## config.mk

```make
export PLATFORM = ihp-sg13g2
export DESIGN_NAME = time_set_controller_flat
export DESIGN_NICKNAME = d
export VERILOG_FILES = /design/src/rtl/time_set_controller_if.sv /design/src/rtl/time_set_controller.sv /design/src/flat_wrapper.sv
export SDC_FILE = /design/constraint.sdc
export NUM_CORES = 1
export LEC_CHECK = 0
export BUFFER_PORTS_ARGS = -buffer_cell sg13g2_buf_4
export CAP_MARGIN = 20
export CORE_MARGIN = 20
export CORE_UTILIZATION = 50
export CTS_CLUSTER_DIAMETER = 30
export DETAILED_ROUTE_END_ITERATION = 12
export PLACE_DENSITY = 0.69
export SLEW_MARGIN = 0
export SYNTH_ARGS = -nofsm -noshare
export SYNTH_HDL_FRONTEND = slang
export SYNTH_SLANG_ARGS = --single-unit
```

## constraint.sdc

```tcl
create_clock -name CLK100MHZ -period 1.35 [get_ports CLK100MHZ]
set_input_delay 0.0675 -clock CLK100MHZ [delete_from_list [all_inputs] [get_ports CLK100MHZ]]
set_output_delay 0.0675 -clock CLK100MHZ [all_outputs]
set_load 0.01 [all_outputs]
```

## src/rtl/time_set_controller_if.sv

```systemverilog
// Button inputs and time/display outputs of the time-set controller.
// master drives the raw buttons and observes the display side; slave is the controller.
interface time_set_controller_if;
  logic       btn_mode;
  logic       btn_inc;
  logic [5:0] sec;
  logic [5:0] min;
  logic [1:0] mode;
  logic       blank_min;
  logic       blank_sec;
  logic       sec_tick;

  modport master (
    output btn_mode, btn_inc,
    input  sec, min, mode, blank_min, blank_sec, sec_tick
  );

  modport slave (
    input  btn_mode, btn_inc,
    output sec, min, mode, blank_min, blank_sec, sec_tick
  );
endinterface

```

## src/rtl/time_set_controller.sv

```systemverilog
// MM:SS clock with mode/inc buttons: 2-flop sync + debounce, press pulse 1 edge after a debounced rise.
// Outputs are registered (blanks are an AND of registers); no backpressure, every press is consumed.
module time_set_controller #(
  parameter int TICK_DIV   = 100_000_000,
  parameter int DEB_CYCLES = 1_000_000,
  parameter int BLINK_DIV  = 25_000_000
) (
  input  logic                  CLK100MHZ,
  input  logic                  Resetn,
  time_set_controller_if.slave  bus
);
  localparam logic [1:0] RUN     = 2'b00;
  localparam logic [1:0] SET_MIN = 2'b01;
  localparam logic [1:0] SET_SEC = 2'b10;

  localparam int DW = $clog2(DEB_CYCLES + 1);
  localparam int TW = $clog2(TICK_DIV + 1);
  localparam int BW = $clog2(BLINK_DIV + 1);
  localparam logic [DW-1:0] DEB_MAX   = DW'(DEB_CYCLES - 1);
  localparam logic [TW-1:0] TICK_MAX  = TW'(TICK_DIV - 1);
  localparam logic [BW-1:0] BLINK_MAX = BW'(BLINK_DIV - 1);

  // Bit 0 is the mode button, bit 1 the inc button.
  logic [1:0]         raw, sync1, sync2, deb, deb_d, press;
  logic [1:0][DW-1:0] deb_cnt;

  logic [1:0]    mode_q, mode_nxt;
  logic          in_set_min, in_set_sec;
  logic [TW-1:0] tick_cnt;
  logic          tick_fire, sec_tick_q;
  logic [5:0]    sec_q, min_q;
  logic [BW-1:0] blink_cnt;
  logic          blink_phase;
  logic          mode_press, inc_press, inc_acc, mode_chg;

  assign raw = {bus.btn_inc, bus.btn_mode};

  always_ff @(posedge CLK100MHZ or negedge Resetn) begin
    if (!Resetn) begin
      sync1   <= '0;
      sync2   <= '0;
      deb     <= '0;
      deb_d   <= '0;
      press   <= '0;
      deb_cnt <= '0;
    end else begin
      sync1 <= raw;
      sync2 <= sync1;
      deb_d <= deb;
      press <= deb & ~deb_d;
      for (int i = 0; i < 2; i++) begin
        if (sync2[i] != deb[i]) begin
          if (deb_cnt[i] == DEB_MAX) begin
            deb[i]     <= sync2[i];
            deb_cnt[i] <= '0;
          end else begin
            deb_cnt[i] <= deb_cnt[i] + 1'b1;
          end
        end else begin
          deb_cnt[i] <= '0;
        end
      end
    end
  end

  // A simultaneous mode press wins and the inc press is dropped.
  assign mode_press = press[0];
  assign inc_press  = press[1] & ~press[0];
  assign inc_acc    = inc_press & (mode_q == SET_MIN || mode_q == SET_SEC);
  assign tick_fire  = (mode_q == RUN) && (tick_cnt == TICK_MAX);

  always_comb begin
    mode_nxt = mode_q;
    if (mode_q == 2'b11) begin
      mode_nxt = RUN;
    end else if (mode_press) begin
      case (mode_q)
        RUN:     mode_nxt = SET_MIN;
        SET_MIN: mode_nxt = SET_SEC;
        default: mode_nxt = RUN;
      endcase
    end
  end

  assign mode_chg = (mode_nxt != mode_q);

  always_ff @(posedge CLK100MHZ or negedge Resetn) begin
    if (!Resetn) begin
      mode_q     <= RUN;
      in_set_min <= 1'b0;
      in_set_sec <= 1'b0;
      tick_cnt   <= '0;
      sec_tick_q <= 1'b0;
    end else begin
      mode_q     <= mode_nxt;
      in_set_min <= (mode_nxt == SET_MIN);
      in_set_sec <= (mode_nxt == SET_SEC);
      if (mode_q != RUN) begin
        tick_cnt   <= '0;
        sec_tick_q <= 1'b0;
      end else if (tick_fire) begin
        tick_cnt   <= '0;
        sec_tick_q <= 1'b1;
      end else begin
        tick_cnt   <= tick_cnt + 1'b1;
        sec_tick_q <= 1'b0;
      end
    end
  end

  always_ff @(posedge CLK100MHZ or negedge Resetn) begin
    if (!Resetn) begin
      sec_q <= '0;
      min_q <= '0;
    end else if (tick_fire) begin
      if (sec_q >= 6'd59) begin
        sec_q <= '0;
        min_q <= (min_q >= 6'd59) ? 6'd0 : min_q + 6'd1;
      end else begin
        sec_q <= sec_q + 6'd1;
      end
    end else if (inc_press && mode_q == SET_MIN) begin
      min_q <= (min_q >= 6'd59) ? 6'd0 : min_q + 6'd1;
    end else if (inc_press && mode_q == SET_SEC) begin
      sec_q <= (sec_q >= 6'd59) ? 6'd0 : sec_q + 6'd1;
    end
  end

  // Any user action restarts the blink so the edited field is visible right away.
  always_ff @(posedge CLK100MHZ or negedge Resetn) begin
    if (!Resetn) begin
      blink_cnt   <= '0;
      blink_phase <= 1'b0;
    end else if (mode_chg || inc_acc || mode_q == RUN) begin
      blink_cnt   <= '0;
      blink_phase <= 1'b0;
    end else if (blink_cnt == BLINK_MAX) begin
      blink_cnt   <= '0;
      blink_phase <= ~blink_phase;
    end else begin
      blink_cnt <= blink_cnt + 1'b1;
    end
  end

  assign bus.sec       = sec_q;
  assign bus.min       = min_q;
  assign bus.mode      = mode_q;
  assign bus.sec_tick  = sec_tick_q;
  assign bus.blank_min = in_set_min & blink_phase;
  assign bus.blank_sec = in_set_sec & blink_phase;
endmodule

```

## src/flat_wrapper.sv

```systemverilog
// flat-port wrapper written by rule: the top's interface ports become plain ports
module time_set_controller_flat 
#(
  parameter int TICK_DIV   = 100_000_000,
  parameter int DEB_CYCLES = 1_000_000,
  parameter int BLINK_DIV  = 25_000_000
)
  (CLK100MHZ, Resetn, bus_btn_mode, bus_btn_inc, bus_sec, bus_min, bus_mode, bus_blank_min, bus_blank_sec, bus_sec_tick);
  time_set_controller_if bus_i ();
  input  logic CLK100MHZ;
  input  logic Resetn;
  input wire logic [$bits(bus_i.btn_mode)-1:0] bus_btn_mode;
  input wire logic [$bits(bus_i.btn_inc)-1:0] bus_btn_inc;
  output wire logic [$bits(bus_i.sec)-1:0] bus_sec;
  output wire logic [$bits(bus_i.min)-1:0] bus_min;
  output wire logic [$bits(bus_i.mode)-1:0] bus_mode;
  output wire logic [$bits(bus_i.blank_min)-1:0] bus_blank_min;
  output wire logic [$bits(bus_i.blank_sec)-1:0] bus_blank_sec;
  output wire logic [$bits(bus_i.sec_tick)-1:0] bus_sec_tick;
  assign bus_i.btn_mode = bus_btn_mode;
  assign bus_i.btn_inc = bus_btn_inc;
  assign bus_sec = bus_i.sec;
  assign bus_min = bus_i.min;
  assign bus_mode = bus_i.mode;
  assign bus_blank_min = bus_i.blank_min;
  assign bus_blank_sec = bus_i.blank_sec;
  assign bus_sec_tick = bus_i.sec_tick;
  time_set_controller #(.TICK_DIV(TICK_DIV), .DEB_CYCLES(DEB_CYCLES), .BLINK_DIV(BLINK_DIV)) u_core (.CLK100MHZ(CLK100MHZ), .Resetn(Resetn), .bus(bus_i));
endmodule
```

; ---- Word level (Yosys, flattened, before mapping)
; Index checks and enable logic that the tools add are counted.
; W data, S select, Z words.
[op_classes]
addsub = 6
magnitude_cmp = 2
eq_ne = 14
muxes = 23
bitwise = 8
n_reduce_logical = 15
[op_table]
columns = op, n
row1 = $mux W20, 4
row2 = $mux W27, 2
row3 = $mux W25, 2
row4 = $mux W6, 8
row5 = $add A20 B1 Y20 const B, 2
row6 = $eq A20 B20 Y1 const B, 2
row7 = $add A27 B1 Y27 const B, 1
row8 = $eq A27 B27 Y1 const B, 1
row9 = $add A25 B1 Y25 const B, 1
row10 = $eq A25 B25 Y1 const B, 1
row11 = $add A6 B1 Y6 const B, 2
row12 = $ge A6 B6 Y1 const B, 2
row13 = $reduce_and A2 Y1, 4
row14 = $reduce_bool A2 Y1, 4
row15 = $eq A2 B2 Y1 const B, 3
row16 = $and A1 B1 Y1, 4
row17 = $eq A2 B1 Y1 const B, 2
row18 = $mux W1, 4
row19 = $mux W2, 2
row20 = $pmux W2 S2, 1
row21 = $logic_and A1 B1 Y1, 3
row22 = $logic_or A1 B1 Y1, 3
row23 = $and A2 B2 Y2, 1
row24 = $logic_not A2 Y1, 1
row25 = 6 further kinds, 8
[word_totals]
ff_bits = 120
inputBits = 4
output_inout_bits = 17
elab_cells = 85

; ---- Logic depth before layout (Yosys ltp)
; Gate-level depths: netlist of the first run.
[depth]
word_depth = 8
mapped_depth = 9
mapped_depth_nobuf = 5

; ---- Least setup slack after synthesis of the first run
; OpenSTA, ideal clock, no wires.
[synth_timing]
path_kind = reg2reg
start = register, netlist name u_core.in_set_sec
end = register u_core.sec_q[0] (netlist: u_core.bus.sec[0])
arrival_time_ns = 1.165
required_ns = 1.228
slack_ns = 0.063
stages_incl_launch_ff = 7
path_buffers = 1
path_cell_list = dfrbpq_1 -> buf_16 -> nor4_2 -> nand4_1 -> nor3_2 -> nand2b_2 -> mux2_1
[synth_rtl]
columns = item, line
row1 = end signal: assignment, time_set_controller.sv:120  ; sec_q <= sec_q + 6'd1;
row2 = end signal: assignment, time_set_controller.sv:125  ; sec_q <= (sec_q >= 6'd59) ? 6'd0 : sec_q + 6'd1;
row3 = end: declaration, time_set_controller.sv:31  ; logic [5:0] sec_q, min_q;

; ---- Worst setup path in the final report of the first run
[layout_timing]
start = register u_core.tick_cnt[8]
end = register u_core.sec_q[1] (netlist: u_core.bus.sec[1])
[layout_between]
elab_chain_len = 4
word_cells_on_any_way = 6
[layout_lines]
columns = item, line
row1 = start: declaration, time_set_controller.sv:29  ; logic [TW-1:0] tick_cnt;
row2 = start signal: assignment, time_set_controller.sv:105  ; tick_cnt <= tick_cnt + 1'b1;
row3 = $eq A27 B27 Y1 (*), time_set_controller.sv:70  ; assign tick_fire = (mode_q == RUN) && (tick_cnt == TICK_MAX);
row4 = $logic_and A1 B1 Y1 (*), time_set_controller.sv:70
row5 = $ne A2 B1 Y1 (no line) or $reduce_bool A2 Y1 (tied branches), n/a
row6 = $reduce_and A2 Y1 (no line), n/a
; Mark *: on every way between the ends. The rest lies on a longest branch, timed or not.
; A chain may end at the register's enable or synchronous reset.

==> impl_metrics.env, run 1 <==
export IMPL_grtUsageTotal_pct=6.45
export IMPL_placement_cell_area_sq_mm=0.0114
export IMPL_timing_clock_skew_ns=0.0123
export IMPL_max_cap_violations=0
export IMPL_gp_congestion=0.511
export IMPL_crit_slowest_cell="sg13g2_nand4_1"
export IMPL_postRouteAntennaNets=0
export IMPL_clock_root_buffer="sg13g2_buf_8"
export IMPL_cp_arrival_ns=1.52
export IMPL_regToRegStartpoint="u_core.tick_cnt[8]"
export IMPL_synth_main_ff_cell="sg13g2_dfrbpq_1"
export IMPL_critical_path_startpoint="u_core.tick_cnt[8]"
export IMPL_grt_use_metal2_pct=17.3
export IMPL_layout_worst_path_cycle_share_pct=94.7
export IMPL_design_die_area_sq_mm=0.0355
export IMPL_antenna_cells=0
export IMPL_finalSetupTns_ns=0
export IMPL_max_slew_worst_pin_slew_ns=0.278
export IMPL_yosysWarnings=1
export IMPL_violations_in_the_final_reports="max-fanout violations"
export IMPL_r2r_end="u_core.bus.sec[1]"
export IMPL_p_per_area_mw_per_mm2=749
export IMPL_synth_cells=630
export IMPL_drt_drc_violations_left=0
export IMPL_area_growth_synth_to_final_pct=18.1
export IMPL_post_synthesis_cell_area_sq_mm=0.0110
export IMPL_synth_top_cells_by_area="sg13g2_dfrbpq_1 52%, sg13g2_nor2_1 6.7%, sg13g2_xor2_1 6.1%"
export IMPL_post_synth_top_area_cell="sg13g2_dfrbpq_1"
export IMPL_synth_sequential_area_ratio_pct=52.5
export IMPL_grt_start_max_net_pins=17
export IMPL_number_of_levels_in_the_clock_h_tree=5
export IMPL_path_clk_slew_ns=0.02
export IMPL_rsz0062_at_grt="yes"
export IMPL_dr_total_vias=4588
export IMPL_layout_min_cycle_time_ns=1.28
export IMPL_cts_made_buffers=49
export IMPL_holdCritPathClass="in -> reg"
export IMPL_grt_most_used_layer="Metal2"
export IMPL_final_number_of_max_transition_violations=0
export IMPL_worst_skew_pair_late_latency_ns=0.36
export IMPL_cp_data_required_time_ns=1.59
export IMPL_drt_metal2_wl_microns=9580
export IMPL_cts_tree="done"
export IMPL_drv_fanout=1
export IMPL_worst_ir_drop_vdd_v=0.0112
export IMPL_cts_buffer_depth=3
export IMPL_synth_cell_types=30
export IMPL_drt_iter0_drc=256
export IMPL_antenna_found_initial=0
export IMPL_worst_path_max_fanout=5
export IMPL_fin_nets=731
export IMPL_core_area_sq_mm=0.0212
export IMPL_gr_usage_metal3_pct=9.44
export IMPL_boundaryPins=21
export IMPL_final_hold_violation_count=0
export IMPL_clock_sink_count=118
export IMPL_critical_path_cell_chain="nor4_2, nand4_1, nor3_2, buf_1, o21ai_1, a21o_1"
export IMPL_final_setup_violation_count=0
export IMPL_first_pass_iters=4
export IMPL_placement_rows=38
export IMPL_synth_nets=634
export IMPL_post_dp_hpwl_microns=11600
export IMPL_floorplan_die_width_microns=188
export IMPL_initial_cell_density_of_the_core_pct=51.9
export IMPL_metal3WireLength_microns=6820
export IMPL_tap_cell_count=0
export IMPL_post_route_cells_drive_above_1_share_pct=14.0
export IMPL_via_count_of_the_first_global_routing_pass=4608
export IMPL_buffer_ports_inserted=20
export IMPL_routed_wirelength_microns=16800
export IMPL_setup_worst_path_start_class="register"
export IMPL_die_height_microns=188
export IMPL_top_achievable_clock_speed_mhz=782
export IMPL_whs_path_depth=2
export IMPL_netlist_area_leader_share_pct=52.5
export IMPL_synth_area_per_cell_sq_um=17.5
export IMPL_grt_overflow=0
export IMPL_reg2reg_slack_ns=0.07
export IMPL_critPathCaptureType="register"
export IMPL_stdcell_area_sq_mm=0.0130
export IMPL_cpPeakStageDelay_ns=0.23
export IMPL_grt_use_metal4_pct=0
export IMPL_outcome="finished, violations left"
export IMPL_synth_ff_latch_count=118
export IMPL_wl_metal4_microns=416
export IMPL_avgRoutedWirePerCell_microns=22.9
export IMPL_reg2regPathDepth=6
export IMPL_timing_critical_path_to="u_core.bus.sec[1]"
export IMPL_routed_via_density=6.24
export IMPL_critical_path_type="reg -> reg"
export IMPL_grt_pass1_wl_microns=27600
export IMPL_relSlewSlack_pct=88.9
export IMPL_power_leakage_uw=0.604
==> cell type report <==
cell class	instances	area (sq um)
clock buffer	49	1500
clock inverter	10	54.4
fill	1044	8220
inverter	20	109
multi-input combinational	449	4690
sequential	118	5780
timing repair buffer	89	880
==> per-layer routing <==
layer	share of wire, %	vias to the layer above
Metal4	2.5	0
Metal1	-	2409
Metal2	57	2076
Metal3	41	103
Metal5	0	-
==> logic make-up (layout without fill, tap and decap cells) <==
family                 Yosys count  in the layout  synth area share [%]
AO/OA/AOI/OAI                   36             36                  3.23
XOR/XNOR                        91             91                  12.0
buffers and inverters           63            168                  5.25
flip-flops                     118            118                  52.5
multiplexers                     5              5                 0.823
AND/OR/NAND/NOR                317            317                  26.3
==> worst min path at each step <==
stage | slack, ns | end | startpoint
global placement | 0.16 | u_core.sync1[1] | bus_btn_inc
CTS | 0.16 | u_core.sync1[0] | bus_btn_mode
finish | 0.18 | u_core.sync1[0] | bus_btn_mode
floorplan | 0.1 | u_core.sync1[0] | bus_btn_mode
detailed placement | 0.16 | u_core.sync1[0] | bus_btn_mode
global route | 0.16 | u_core.sync1[1] | bus_btn_inc
==> power breakdown <==
part	internal [uW]	switching (uW)
Combinational	33.2	65.5
Clock	3520	1370
Sequential	4740	12.3
Total	8300	1450
==> stage by stage <==
| stage | cells | utilization (%) | total power (uW) | hold slack [ns] | setup slack [ns] |
|---|---|---|---|---|---|
| finish | 735 | 61.3 | 9750 | 0.182 | 0.0716 |
| global route | 735 | 61.3 | 9990 | 0.159 | -0.00376 |
| CTS | 733 | 61.1 | 9810 | 0.156 | 0.0469 |
| detailed placement | 671 | 53.5 | 4890 | 0.159 | 0.0186 |
| global placement | 671 | 53.5 | 4880 | 0.160 | 0.0575 |
| floorplan | 630 | - | 4810 | 0.0997 | 0.0632 |
==> synthesized netlist by cell type, drive strengths merged, types with 11 or more instances <==
library cell and n:
xnor2 45, nand3 28, and4 14, o21ai 17
xor2 46, nand4 34, nor4 22, nor2b 11
inv 20, dfrbpq 118, nor2 110, and2 17
buf 43, nor3 18, nand2 47
==> registers in the layout (all words and copies together), names as in the netlist, 2 cells and up <==
register and flops:
u_core.bus.min 6, u_core.bus.sec 6, u_core.blink_cnt 25, u_core.press 2
u_core.deb 2, u_core.deb_d 2, u_core.sync2 2, u_core.sync1 2
u_core.deb_cnt 40, u_core.tick_cnt 27
==> layout by cell type (no fill, tap or decap), drive strengths merged <==
cell           n
xnor2         45
and3           5
inv           30
dlygate4sd3    3
nand2b         5
mux2           5
or2            6
a22oi          2
buf          135
nand2         47
o21ai         17
xor2          46
nor3          18
nor2b         11
nand4         34
nor2         110
nor4          22
a21oi         10
a21o           7
nand3         28
and2          17
and4          14
dfrbpq       118
==> worst max-delay path: cells and delay by family, from the launching register on <==
kind	cells	cell delay, ns
buffers and inverters	1	0.16
flip-flops	1	0.22
AND/OR/NAND/NOR	3	0.58
AO/OA/AOI/OAI	2	0.21
==> timing repair <==
action | CTS | global route
hold endpoints to repair | 3 | 0
setup endpoints to repair | 8 | 18
gates resized for setup | 1 | 8
setup buffers | 0 | 2
pin swaps | 0 | 4
hold buffers | 3 | 0
Note: power is estimated with default switching activity, not from simulation.
==> inputs of run 2 (changes only) <==
CORE_ASPECT_RATIO = 0.5   (was unset)
CTS_BUF_LIST = sg13g2_buf_4 sg13g2_buf_8   (was unset)
RECOVER_POWER = 100   (was unset)
==> run 2 against run 1 <==
The flow still finishes with violations (max-fanout violations). Cell count rose by 0.27%. Sequential power is essentially flat. Non-clock buffer count increased by 2. Global-route usage decreased by 0.43 points. Highest routed layer unchanged. Fmax rose by 1.2%.
==> impl_metrics.env, run 2 (synthesis results as in run 1) <==
export IMPL_via_count_of_the_first_global_routing_pass=4696
export IMPL_cts_made_buffers=49
export IMPL_initial_cell_density_of_the_core_pct=51.5
export IMPL_drv_fanout=1
export IMPL_core_area_sq_mm=0.0214
export IMPL_cp_data_required_time_ns=1.53
export IMPL_critical_path_type="reg -> reg"
export IMPL_floorplan_die_width_microns=250
export IMPL_max_cap_violations=0
export IMPL_grtUsageTotal_pct=6.02
export IMPL_power_uw=8730
export IMPL_buffer_ports_inserted=20
export IMPL_stdcell_area_sq_mm=0.0126
export IMPL_postRouteAntennaNets=0
export IMPL_r2r_end="u_core.blink_cnt[13]"
export IMPL_dr_total_vias=4468
export IMPL_placement_rows=27
export IMPL_fin_nets=733
export IMPL_drt_iter0_drc=189
export IMPL_layout_worst_path_cycle_share_pct=93.6
export IMPL_outcome="finished, violations left"
export IMPL_antenna_found_initial=0
export IMPL_holdCritPathClass="reg -> reg"
export IMPL_grt_start_max_net_pins=17
export IMPL_final_setup_violation_count=0
export IMPL_regToRegStartpoint="u_core.blink_cnt[2]"
export IMPL_routed_via_density=6.06
export IMPL_drt_metal2_wl_microns=8700
export IMPL_largest_reg_flops=40
export IMPL_worst_skew_pair_late_latency_ns=0.30
export IMPL_mostFrequentLayoutCells="118 x sg13g2_dfrbpq_1, 101 x sg13g2_nor2_1, 66 x sg13g2_buf_1, 50 x sg13g2_buf_8, 47 x sg13g2_nand2_1"
export IMPL_avgRoutedWirePerCell_microns=21.7
export IMPL_area_growth_synth_to_final_pct=14.1
export IMPL_boundaryPins=21
export IMPL_largest_registers="u_core.deb_cnt x40, u_core.tick_cnt x27, u_core.blink_cnt x25"
export IMPL_relSlewSlack_pct=89.2
export IMPL_cts_tree="done"
export IMPL_routed_wirelength_microns=16000
export IMPL_reg2reg_slack_ns=0.09
export IMPL_fin_util_pct=58.7
export IMPL_die_height_microns=145
export IMPL_placement_cell_area_sq_mm=0.0113
export IMPL_post_route_cells_drive_above_1_share_pct=10.4
export IMPL_worst_path_max_fanout=5
export IMPL_critical_path_startpoint="u_core.blink_cnt[2]"
export IMPL_clock_root_buffer="sg13g2_buf_8"
export IMPL_max_slew_worst_pin_slew_ns=0.272
export IMPL_metal3WireLength_microns=7020
export IMPL_first_pass_iters=6
export IMPL_grt_overflow=0
export IMPL_p_per_area_mw_per_mm2=694
export IMPL_clock_sink_count=118
export IMPL_grt_pass1_wl_microns=27100
export IMPL_path_clk_slew_ns=0.02
export IMPL_gp_congestion=0.462
export IMPL_final_fill_count=1111
export IMPL_design_die_area_sq_mm=0.0362
export IMPL_number_of_levels_in_the_clock_h_tree=5
export IMPL_final_hold_worst_slack_ns=0.190
export IMPL_post_dp_hpwl_microns=11600
export IMPL_antenna_cells=0
export IMPL_final_hold_violation_count=0
export IMPL_top_achievable_clock_speed_mhz=791
export IMPL_hold_path_startpoint="u_core.sync1[0]"
export IMPL_reg2regPathDepth=7
export IMPL_final_number_of_max_transition_violations=0
export IMPL_tap_cell_count=0
export IMPL_drt_drc_violations_left=0
export IMPL_worst_ir_drop_vdd_v=0.00763
export IMPL_layout_cells_most_common="sg13g2_dfrbpq_1"
export IMPL_violations_in_the_final_reports="max-fanout violations"
export IMPL_timing_clock_skew_ns=0.00922
export IMPL_power_leakage_uw=0.623
export IMPL_cts_buffer_depth=3
export IMPL_whs_path_depth=0
export IMPL_cp_arrival_ns=1.44
export IMPL_wl_metal4_microns=254
export IMPL_setup_worst_path_start_class="register"
export IMPL_layout_min_cycle_time_ns=1.26
export IMPL_min_to="u_core.sync2[0]"
export IMPL_top_register="u_core.deb_cnt"
export IMPL_critPathCaptureType="register"
run 2: per-layer routing:
metal / global-route usage [%] / vias up / share of wire [%]
Metal5: 0 / - / 0
Metal4: 0 / 0 / 1.6
Metal3: 9.74 / 55 / 44
Metal2: 14.9 / 1992 / 54
Metal1: - / 2421 / -
run 2: worst max-delay path by stage:
stage	cells past startpoint	slack, ns	to
after floorplan	6	0.06	u_core.bus.sec[0]
after global placement	6	0.11	u_core.tick_cnt[26]
after detailed placement	6	0.05	u_core.tick_cnt[23]
after CTS	6	0.04	u_core.tick_cnt[23]
after global routing	7	-0.007	u_core.tick_cnt[23]
final	7	0.09	u_core.blink_cnt[13]
run 2: worst max-delay path: stages (launching register included):
cell and delay [ns]:
sg13g2_dfrbpq_1 0.21, sg13g2_and4_2 0.24, sg13g2_nand4_1 0.13, sg13g2_buf_1 0.14
sg13g2_buf_1 0.13, sg13g2_nor3_1 0.13, sg13g2_xnor2_1 0.12, sg13g2_nor2_1 0.04
run 2: stage by stage:
stage	setup TNS (ns)	std cells	worst slack, ns
floorplan	0	630	0.0632
global placement	0	671	0.109
detailed placement	0	671	0.0527
CTS	0	732	0.0372
global route	-0.0107	737	-0.00668
finish	0	737	0.0862
run 2: timing repair:
| action | 4_1_cts | 5_1_grt |
|---|---|---|
| endpoints found under the hold margin | 2 | 0 |
| setup buffers | 0 | 5 |
| setup endpoints to repair | 0 | 18 |
| gates resized for setup | 0 | 7 |
| hold buffers | 2 | 0 |
run 2: cell type report:
class	count	area, sq um	share of cell area (%)
Sequential cell	118	5780	46.0
Clock inverter	10	54.4	0.433
Clock buffer	49	1160	9.19
Timing Repair Buffer	91	811	6.45
Multi-Input combinational cell	449	4660	37.1
Inverter	20	109	0.866
run 2: report_power, final:
part           switching [uW]  total, uW  internal (uW)
clock                    1220       3890           2670
combinational            64.4       90.1           25.7
sequential               10.5       4750           4740
total                    1290       8730           7440
